**src/rtl/lfsr.sv**
```systemverilog
// 16-bit Fibonacci LFSR pseudo-random word source.
// prn is the state register itself; polynomial x^16 + x^15 + x^13 + x^4 + 1 by default.
module lfsr #(
    parameter int unsigned     WIDTH = 16,
    parameter logic [WIDTH-1:0] TAPS = 16'hD008,
    parameter logic [WIDTH-1:0] SEED = 16'h0001
) (
    input  logic             clk,
    input  logic             reset,
    input  logic             lfsr_enable,
    output logic [WIDTH-1:0] prn
);

    logic [WIDTH-1:0] q;
    logic [WIDTH-1:0] q_next;
    logic             fb;

    // Next state: shift toward MSB with XOR feedback into bit 0; escape the all-zero lock-up state.
    always_comb begin
        fb     = ^(q & TAPS);
        q_next = {q[WIDTH-2:0], fb};
        if (q == '0) begin
            q_next = WIDTH'(1);
        end
    end

    always_ff @(posedge clk) begin
        if (!reset) begin
            q <= SEED;
        end else if (lfsr_enable) begin
            q <= q_next;
        end
    end

    assign prn = q;

endmodule

```
**config.mk**
```make
export PLATFORM = asap7
export DESIGN_NAME = lfsr
export DESIGN_NICKNAME = d
export VERILOG_FILES = /design/src/rtl/lfsr.sv
export SDC_FILE = /design/constraint.sdc
export NUM_CORES = 1
export LEC_CHECK = 0
export BUFFER_PORTS_ARGS = -buffer_cell BUFx2_ASAP7_75t_R
export CAP_MARGIN = 20
export CORE_ASPECT_RATIO = 0.75
export CORE_MARGIN = 1
export CORE_UTILIZATION = 35
export CORNER = TC
export DETAILED_ROUTE_END_ITERATION = 7
export SYNTH_ARGS = -nofsm -noshare
export SYNTH_HDL_FRONTEND = slang
export SYNTH_SLANG_ARGS = --single-unit
```
**constraint.sdc**
```tcl
# times in ps, capacitances in fF
create_clock -name clk -period 190 [get_ports clk]
set_clock_uncertainty 20 [all_clocks]
set_input_delay 19 -clock clk [delete_from_list [all_inputs] [get_ports clk]]
set_output_delay 19 -clock clk [all_outputs]
set_load 1 [all_outputs]
```
---- Yosys cells after proc, flatten, opt, wreduce, memory -nomap -nowiden ----
Index checks and enable logic that the tools add are counted.
storage, ports and cells
  register bits ........................... 16
  input port bits ......................... 3
  output and inout port bits .............. 16
  word-level logic and storage cells ...... 4
operators by class
  mux-type cells .......................... 1
  reduce and logical (&&, ||, !) cells .... 2
operators with widths
  kind                count
  $logic_not A16 Y1   1
  $mux W16            1
  $reduce_xor A16 Y1  1

---- Longest topological paths before layout ----
Gate-level depths: netlist of the first run.
  depth after elaboration ................. 2
  mapped depth ............................ 4
  gate-level depth less buffers ........... 4

---- Worst setup path before layout of the first run ----
Ideal clock, no wire load.
  path type ............................... register to register
  start ................................... register q[12], in the netlist prn[12]
  end ..................................... register q[0], in the netlist prn[0]
  setup time .............................. 17.4 ps
  arrival ................................. 173.3 ps
  setup slack ............................. -20.8 ps
  cell stages (with the launch flop) ...... 5
  buffers on the path ..................... 0
  clock period less this slack ............ 210.8 ps
  cells stage by stage .................... DFFHQNx1 > AND4x1 > AND5x1 > AO21x1 > OA21x2
on the way
  longest elaborated chain between the ends .. 2
  elaborated cells between the ends (all ways) .. 3
RTL lines
  item                                                            line    source
  start, declared                                                 14      logic [WIDTH-1:0] q;
  start signal, assigned                                          31      q <= q_next;
  $reduce_xor A16 Y1 / $logic_not A16 Y1 (equally long branches)  20, 22
  $mux W16 (*)                                                    22      if (q == '0) begin
Every way passes the cells marked *; elsewhere a longest branch is shown, timed or not.
A chain may end at the register's enable or synchronous reset.

---- Worst setup path after layout of the first run ----
  start ................................... register q[3], in the netlist prn[3]
  end ..................................... register q[0], in the netlist prn[0]
Same word-level chain as after synthesis.

==> results of run 1 <==
## area by class of cell
cell class | count | share of cell area (%)
Timing Repair Buffer | 53 | 29.6
Sequential cell | 16 | 29.3
Multi-Input combinational cell | 41 | 27.4
Tap cell | 34 | 6.23
Inverter | 17 | 6.05
Clock buffer | 3 | 1.37
## what timing repair did
item	4_1_cts	5_1_grt
pin swaps	2	0
endpoints found under the hold margin	0	3
gates resized for setup	25	6
setup buffers	13	4
hold buffers	0	1
setup endpoints to repair	16	17
## final timing paths
path | start | endpoint | cells after the start
min | reset | prn[0] | 3
min reg2reg | prn[8] | prn[9] | 2
max | prn[3] | prn[0] | 4
max reg2reg | prn[3] | prn[0] | 4
## kinds of logic after synthesis
group	share of synthesized area, %
AOI/OAI and AO/OA	17.4
xor gates and xnor gates	4.44
buffers and inverters	19.1
DFF	41.8
and+or+nand+nor	17.3
## stage by stage
| stage | setup WS (ps) | total power, uW | cell area [um^2] | instances | TNS (ps) |
|---|---|---|---|---|---|
| after detailed placement | -14.0 | 169 | 13.7 | 143 | -14.0 |
| after global placement | -9.68 | 169 | 13.7 | 143 | -9.68 |
| after CTS | -14.1 | 224 | 15.4 | 159 | -42.9 |
| after global routing | -17.9 | 235 | 15.9 | 164 | -129 |
| after floorplan | -14.8 | 153 | 11.2 | 93 | -14.8 |
| final | -14.0 | 228 | 15.9 | 164 | -41.1 |
## layout by cell type (no fill, tap or decap)
cell	instances
BUFx2	6
DFFHQNx1	16
NAND2x1	16
BUFx6f	2
AO21x1	1
INVx2	15
OA211x2	15
BUFx3	48
OR3x1	1
XOR2x2	1
OA21x2	1
XNOR2x2	1
AND4x1	2
AND5x1	2
INVx1	2
XNOR2x1	1
## power breakdown
part | switching [uW] | internal, uW
clock network | 29.9 | 16.5
logic | 26.2 | 43.3
registers | 4.68 | 107
## metal layers
| metal | up-vias | share of wire, % |
|---|---|---|
| M1 | 359 | - |
| M2 | 446 | 39 |
| M3 | 37 | 47 |
| M4 | 14 | 7.4 |
| M5 | 0 | 5.4 |
| M6 | 0 | 0 |
| M7 | - | 0 |
## worst max-delay path, delay by kind of cell, from the launching register on
family             cells  cell delay (ps)
AOI/OAI and AO/OA      2               39
and+or+nand+nor        2               70
DFF                    1               64
==> results.json, run 1 <==
{
  "outcome": "finished with violations",
  "violations": "negative setup slack",
  "pin_count": 19,
  "clk_pin_slew_ps": 28,
  "gr-usage-all-layers_pct": 4.78,
  "globalRoutem2Util_pct": 10.4,
  "layout.nets": 135,
  "fin_hold_ws_ps": 4.76,
  "worstHoldPathType": "in -> reg",
  "cp.arrival_ps": 217,
  "fin_util_pct": 53.5,
  "syn_nets": 96,
  "start_util_pct": 37.5,
  "slowest_delay_ps": 64,
  "grt_pass1_vias": 855,
  "worstMarginPinSlew_ps": 54.7,
  "drt_iter0_markers": 12,
  "rows": 17,
  "drcViolationCount": 0,
  "min_period_ps": 204,
  "yosysTopAreaCell": "DFFHQNx1",
  "synth_seq_cells": 16,
  "maxSlewViolCount": 0,
  "ir_worst_vdd_uv": 2900,
  "ant_nets": 0,
  "multi_input_comb_area_um2": 4.36,
  "grt_max_degree": 18,
  "area_delta_synth_final_pct": 42.6,
  "yosys_warnings": 1,
  "root_buffer": "BUFx2",
  "dp_hpwl_um": 147,
  "postSynthAreaPerCell_um2": 0.120,
  "cp_slowest_cell": "DFFHQNx1",
  "synth.area.top_cells": "DFFHQNx1, OA211x2, NAND2x1, BUFx2, INVx1",
  "hold_viol": 0,
  "overflow": 0,
  "die_area_um2": 58.7,
  "diodes": 0,
  "p_per_area_nw_per_um2": 14300,
  "cts_tree": "done",
  "mappedNetlistArea_um2": 11.2,
  "path_class": "reg -> reg",
  "largest_reg_flops": 16,
  "htreeDepth": 1,
  "dr_wl_m3_um": 96,
  "die_y_um": 6.89,
  "timing.fmax_mhz": 4900,
  "setup_viol": 7,
  "slew_headroom_pct": 82.9,
  "gp_congestion": 0.457,
  "vias": 856,
  "chipWidth_um": 8.52,
  "synthArstFlopShare_pct": 0,
  "port_buffers": 18,
  "clock_path_buffers": 2,
  "drv_cap": 0,
  "drt-m2-wl_um": 80,
  "r2r_setup_slack_ps": -14,
  "seqCellArea_um2": 4.67,
  "synth.most_common_cell": "BUFx2",
  "m4_usage_pct": 2.27,
  "grt_pass1_wl_um": 354,
  "startpoint_type": "flip-flop",
  "required_ps": 203,
  "fillerInstances": 159,
  "netlist.area_leader.share_pct": 41.8,
  "coreArea_um2": 29.7,
  "yosysSeqAreaShare_pct": 41.8,
  "cts_buffers": 3,
  "drive_gt1_share_pct": 68.5,
  "leakage_uw": 0.0159,
  "rsz0062_at_grt": "true",
  "wl_per_cell_um": 1.24,
  "worstPathMaxFanout": 3,
  "clk_latency_ps": 43,
  "min_period_over_period_pct": 107,
  "dr.pass1.iters": 2,
  "ys.flop_type": "DFFHQNx1",
  "netlist_instances": 93,
  "synth_cell_types": 13,
  "clock-sinks": 16,
  "netlist_top_cells_count": "BUFx2, INVx1, DFFHQNx1, NAND2x1, OA211x2",
  "routed_wl_um": 204,
  "crit_chain": "AND4x1, AND5x1, AO21x1, OA21x2",
  "layout_setup_ws_ps": -14.0,
  "busiest_layer": "M2",
  "endpoint_kind": "flip-flop",
  "use_m3_pct": 8.65,
  "m4WireLength_um": 15,
  "viasPerCell": 5.22
}
Note: power is estimated with default switching activity, not from simulation.
==> run 2: changes to the inputs <==
--- a/config.mk
+++ b/config.mk
@@ -8,10 +8,11 @@
 export BUFFER_PORTS_ARGS = -buffer_cell BUFx2_ASAP7_75t_R
 export CAP_MARGIN = 20
 export CORE_ASPECT_RATIO = 0.75
-export CORE_MARGIN = 1
+export CORE_MARGIN = 1.2
 export CORE_UTILIZATION = 35
 export CORNER = TC
 export DETAILED_ROUTE_END_ITERATION = 7
+export SETUP_SLACK_MARGIN = 40.0
 export SYNTH_ARGS = -nofsm -noshare
 export SYNTH_HDL_FRONTEND = slang
 export SYNTH_SLANG_ARGS = --single-unit
==> run 2 against run 1 <==
Against the previous run:
- the run still ends with negative setup slack unresolved
- routed wire length fell by 0.49%
- non-clock buffer count down 1
- final cell count decreased by 0.61%
- sequential share of layout area shrank 0.48 points
- flip-flop and latch count unchanged
- clock power about the same
- critical endpoint unchanged
- largest power group unchanged
- highest routed layer unchanged
==> results.json, run 2 (synthesis gave the netlist of run 1 again) <==
{
  "outcome": "finished with violations",
  "violations": "negative setup slack",
  "min_period_ps": 205,
  "drt_iter0_markers": 22,
  "gr-usage-all-layers_pct": 4.19,
  "start_util_pct": 37.8,
  "drcViolationCount": 0,
  "clock_path_buffers": 2,
  "vias": 832,
  "chipWidth_um": 8.92,
  "dr.pass1.iters": 2,
  "path_class": "reg -> reg",
  "fillerInstances": 168,
  "setup_viol": 8,
  "placed_area_um2": 13.4,
  "timing.fmax_mhz": 4880,
  "overflow": 0,
  "rows": 17,
  "crit_chain": "AND4x1, AND5x1, AO21x1, OA21x2",
  "cts_tree": "done",
  "area_delta_synth_final_pct": 45.0,
  "diodes": 0,
  "seqCellArea_um2": 4.67,
  "clock-sinks": 16,
  "largest_reg_flops": 16,
  "slowest_delay_ps": 64,
  "cp.arrival_ps": 217,
  "clk_latency_ps": 43,
  "grt_pass1_vias": 830,
  "clk_pin_slew_ps": 27,
  "htreeDepth": 1,
  "die_y_um": 7.29,
  "p_per_area_nw_per_um2": 14300,
  "grt_max_degree": 33,
  "die_area_um2": 65.0,
  "min_period_over_period_pct": 108,
  "worstMarginPinSlew_ps": 56.3,
  "coreArea_um2": 29.5,
  "wl_per_cell_um": 1.25,
  "final_common_cell": "BUFx3",
  "gp_congestion": 0.474,
  "drive_gt1_share_pct": 68.2,
  "required_ps": 202,
  "cp_slowest_cell": "DFFHQNx1",
  "endpoint_kind": "flip-flop",
  "drv_cap": 0,
  "dp_slack_ps": -13.9,
  "root_buffer": "BUFx2",
  "worstPathMaxFanout": 3,
  "multi_input_comb_area_um2": 4.42,
  "cts_buffers": 3,
  "grt_pass1_wl_um": 336,
  "worstHoldPathType": "in -> reg",
  "port_buffers": 18,
  "fin_area_um2": 16.2,
  "viasPerCell": 5.10,
  "leakage_uw": 0.0165,
  "hold_buffers": 0,
  "routed_wl_um": 203,
  "dp_hpwl_um": 143,
  "slew_headroom_pct": 82.4,
  "final_cell_mix": "BUFx3, DFFHQNx1, NAND2x1, OA211x2, INVx2",
  "pin_count": 19,
  "ant_nets": 0,
  "startpoint_type": "flip-flop",
  "layout.nets": 134,
  "layout_setup_ws_ps": -14.7,
  "maxSlewViolCount": 0,
  "ir_worst_vdd_uv": 3050,
  "rsz0062_at_grt": "true",
  "hold_viol": 0
}
==> run 2: cell count changes in the layout (fill, tap and decap cells not counted), sizes merged <==
cell / before / now
BUF: 56 / 55
==> run 2: layer usage <==
metal / wire length [um] / up-vias / GRT usage (%) / share of wire [%]
M5: 14 / 0 / 2.55 / 6.9
M2: 88 / 434 / 8.78 / 43
M4: 12 / 15 / 1.92 / 5.9
M3: 87 / 26 / 7.46 / 43
M6: 0 / 0 / 0 / 0
M7: 0 / - / 0 / 0
M1: - / 357 / - / -
==> run 2: through the flow <==
step                      setup TNS, ps  hold slack, ps  total power [uW]  util, %  std cells
after floorplan                   -14.8            15.2               153        -         93
after global placement            -9.94            54.9               167     45.6        141
after detailed placement          -13.9            55.8               168     45.6        141
after CTS                         -45.5            4.43               228     53.2        161
after global routing               -134            4.35               240     54.8        163
final                             -39.7            4.99               231     54.8        163
==> run 2: worst paths after layout <==
kind	slack [ps]	depth (start not counted)	start	end
max	-15	4	prn[15]	prn[0]
min	5	3	reset	prn[0]
max reg2reg	-15	4	prn[15]	prn[0]
min reg2reg	67	2	prn[8]	prn[8]
==> run 2: timing repair <==
action,CTS,global route
resized for setup,32,5
gates cloned,0,0
setup buffers,17,2
pin swaps,11,10
setup endpoints to repair,24,31
==> run 2: layout make-up <==
type                       count  share of cell area, %
timing repair buffer          52                   30.5
sequential                    16                   28.9
multi-input combinational     41                   27.3
tap                           34                   6.13
inverter                      17                   5.86
clock buffer                   3                   1.35
==> run 2: worst max-delay path, delay by kind of cell (launching register included) <==
family | cells | cell delay (ps)
AOI/OAI and AO/OA | 2 | 40
and+or+nand+nor | 2 | 70
DFF | 1 | 64
==> run 2: where the power goes <==
group / switching (uW) / internal, uW / total, uW
clock network: 29.9 / 16.5 / 46.4
registers: 4.63 / 107 / 112
logic: 27.1 / 46.4 / 73.5
==> run 3: changes to the inputs <==
--- a/config.mk
+++ b/config.mk
@@ -5,13 +5,14 @@
 export SDC_FILE = /design/constraint.sdc
 export NUM_CORES = 1
 export LEC_CHECK = 0
-export BUFFER_PORTS_ARGS = -buffer_cell BUFx2_ASAP7_75t_R
 export CAP_MARGIN = 20
 export CORE_ASPECT_RATIO = 0.75
 export CORE_MARGIN = 1.2
 export CORE_UTILIZATION = 35
 export CORNER = TC
+export CTS_CLUSTER_DIAMETER = 10
 export DETAILED_ROUTE_END_ITERATION = 7
+export DONT_BUFFER_PORTS = 1
 export SETUP_SLACK_MARGIN = 40.0
 export SYNTH_ARGS = -nofsm -noshare
 export SYNTH_HDL_FRONTEND = slang
==> run 3 against run 2 <==
Against the previous run:
- register-to-register slack better by 2 ps
- utilization down 4.4 points
- final cell count decreased by 12%
- combinational power shrank 21%
- hold slack got worse by 38 ps
- the flow finishes with violations (negative hold slack, negative setup slack)
- sequential power is essentially flat
- fmax rose by 0.87%
- largest cell class is now flip-flops and latches
- total power is 1.5% lower
- sequential share of layout area increased by 2.5 points
==> results.json, run 3 (synthesis gave the netlist of run 1 again) <==
{
  "outcome": "finished with violations",
  "violations": "negative hold slack, negative setup slack",
  "rows": 17,
  "htreeDepth": 1,
  "p_per_area_nw_per_um2": 15300,
  "rsz0062_at_grt": "true",
  "dp_hpwl_um": 139,
  "path_buf_inv": 0,
  "hp-start": "lfsr_enable",
  "cp.arrival_ps": 217,
  "maxSlewViolCount": 0,
  "wl_per_cell_um": 1.42,
  "endpoint_kind": "flip-flop",
  "leakage_uw": 0.0149,
  "drive_gt1_share_pct": 64.5,
  "layout_setup_ws_ps": -13.0,
  "layout.nets": 114,
  "worst_r2r_endpoint": "prn[0]",
  "start_util_pct": 37.8,
  "drv_cap": 0,
  "fillerInstances": 168,
  "final_common_cell": "BUFx3",
  "startpoint_type": "flip-flop",
  "clock_path_buffers": 2,
  "fin_util_pct": 50.4,
  "ir_worst_vdd_uv": 2680,
  "clk_pin_slew_ps": 29,
  "pin_count": 19,
  "slowest_delay_ps": 64,
  "worstMarginPinSlew_ps": 52.6,
  "crit_chain": "AND4x1, AND5x1, AO21x1, OA21x2",
  "cts_buffers": 3,
  "setup_viol": 1,
  "reg2reg_from": "prn[3]",
  "worstPathMaxFanout": 3,
  "drcViolationCount": 0,
  "gp_congestion": 0.478,
  "vias": 771,
  "diodes": 0,
  "holdPathEnd": "prn[15]",
  "grt_max_degree": 33,
  "dr.pass1.iters": 4,
  "slew_headroom_pct": 83.6,
  "required_ps": 204,
  "largest_reg_flops": 16,
  "worstHoldPathType": "in -> reg",
  "path_class": "reg -> reg",
  "root_buffer": "BUFx2",
  "r2r_setup_slack_ps": -13,
  "clock-sinks": 16,
  "area_delta_synth_final_pct": 33.2,
  "port_buffers": 0,
  "power_uw": 228,
  "crit_family": "simple AND/OR/NAND/NOR gates",
  "chipWidth_um": 8.92,
  "fin_hold_ws_ps": -32.7,
  "overflow": 0,
  "viasPerCell": 5.35,
  "timing.fmax_mhz": 4930,
  "hold_viol": 16,
  "clk_latency_ps": 44,
  "drt_iter0_markers": 31,
  "min_period_over_period_pct": 107,
  "cts_tree": "done",
  "final_cell_mix": "BUFx3, DFFHQNx1, OA211x2, NAND2x1, BUFx6f",
  "reg2reg_depth": 4,
  "gr-usage-all-layers_pct": 4.15,
  "die_y_um": 7.29,
  "min_period_ps": 203,
  "die_area_um2": 65.0,
  "worstHoldPathCells": 1,
  "ant_nets": 0,
  "cp_slowest_cell": "DFFHQNx1",
  "routed_wl_um": 205,
  "grt_pass1_vias": 747,
  "coreArea_um2": 29.5,
  "grt_pass1_wl_um": 331
}
run 3: routing by layer:
metal | global-route usage [%] | routed length [um] | part of all wire (%) | vias to the layer above
M4 | 1.92 | 24 | 12 | 15
M6 | 0 | 0 | 0 | 0
M1 | - | - | - | 318
M2 | 7.87 | 74 | 36 | 394
M7 | 0 | 0 | 0 | -
M5 | 2.21 | 14 | 6.8 | 0
M3 | 8.38 | 91 | 44 | 44
run 3: worst max-delay path by stage:
stage,from,end,slack (ps),cells after the start
floorplan,prn[3],prn[0],-15,4
global placement,prn[12],prn[0],-14,4
detailed placement,prn[12],prn[0],-16,4
CTS,prn[3],prn[0],-14,4
global route,prn[3],prn[0],-22,4
finish,prn[3],prn[0],-13,4
run 3: report_power, final:
group / internal, uW / switching [uW] / leakage, uW
clock network: 25.9 / 32.6 / 0.000341
registers: 107 / 4.80 / 0.00361
logic: 36.1 / 21.7 / 0.0109
total: 169 / 59.1 / 0.0149
run 3: what timing repair did:
| action | in CTS | in global routing |
|---|---|---|
| gates resized for setup | 20 | 15 |
| setup buffers | 15 | 0 |
| setup endpoints to repair | 29 | 32 |
| hold endpoints to repair | 16 | 16 |
| pin swaps | 8 | 4 |
run 3: stage by stage:
stage / area [um^2] / cells / setup TNS [ps] / setup slack [ps]
finish: 14.9 / 144 / -13.0 / -13.0
global route: 14.9 / 144 / -33.5 / -21.9
CTS: 14.1 / 142 / -14.2 / -14.2
detailed placement: 12.1 / 123 / -15.9 / -15.9
global placement: 12.1 / 123 / -13.7 / -13.7
floorplan: 11.2 / 93 / -14.8 / -14.8
run 3: layout make-up:
class	count	area, um^2	share of cell area [%]
clock buffers	4	0.335	2.26
inverters	17	1.09	7.36
multi-input cells	41	4.42	29.7
flip-flops and latches	16	4.67	31.4
well taps	34	0.991	6.67
repair buffers	32	3.35	22.6
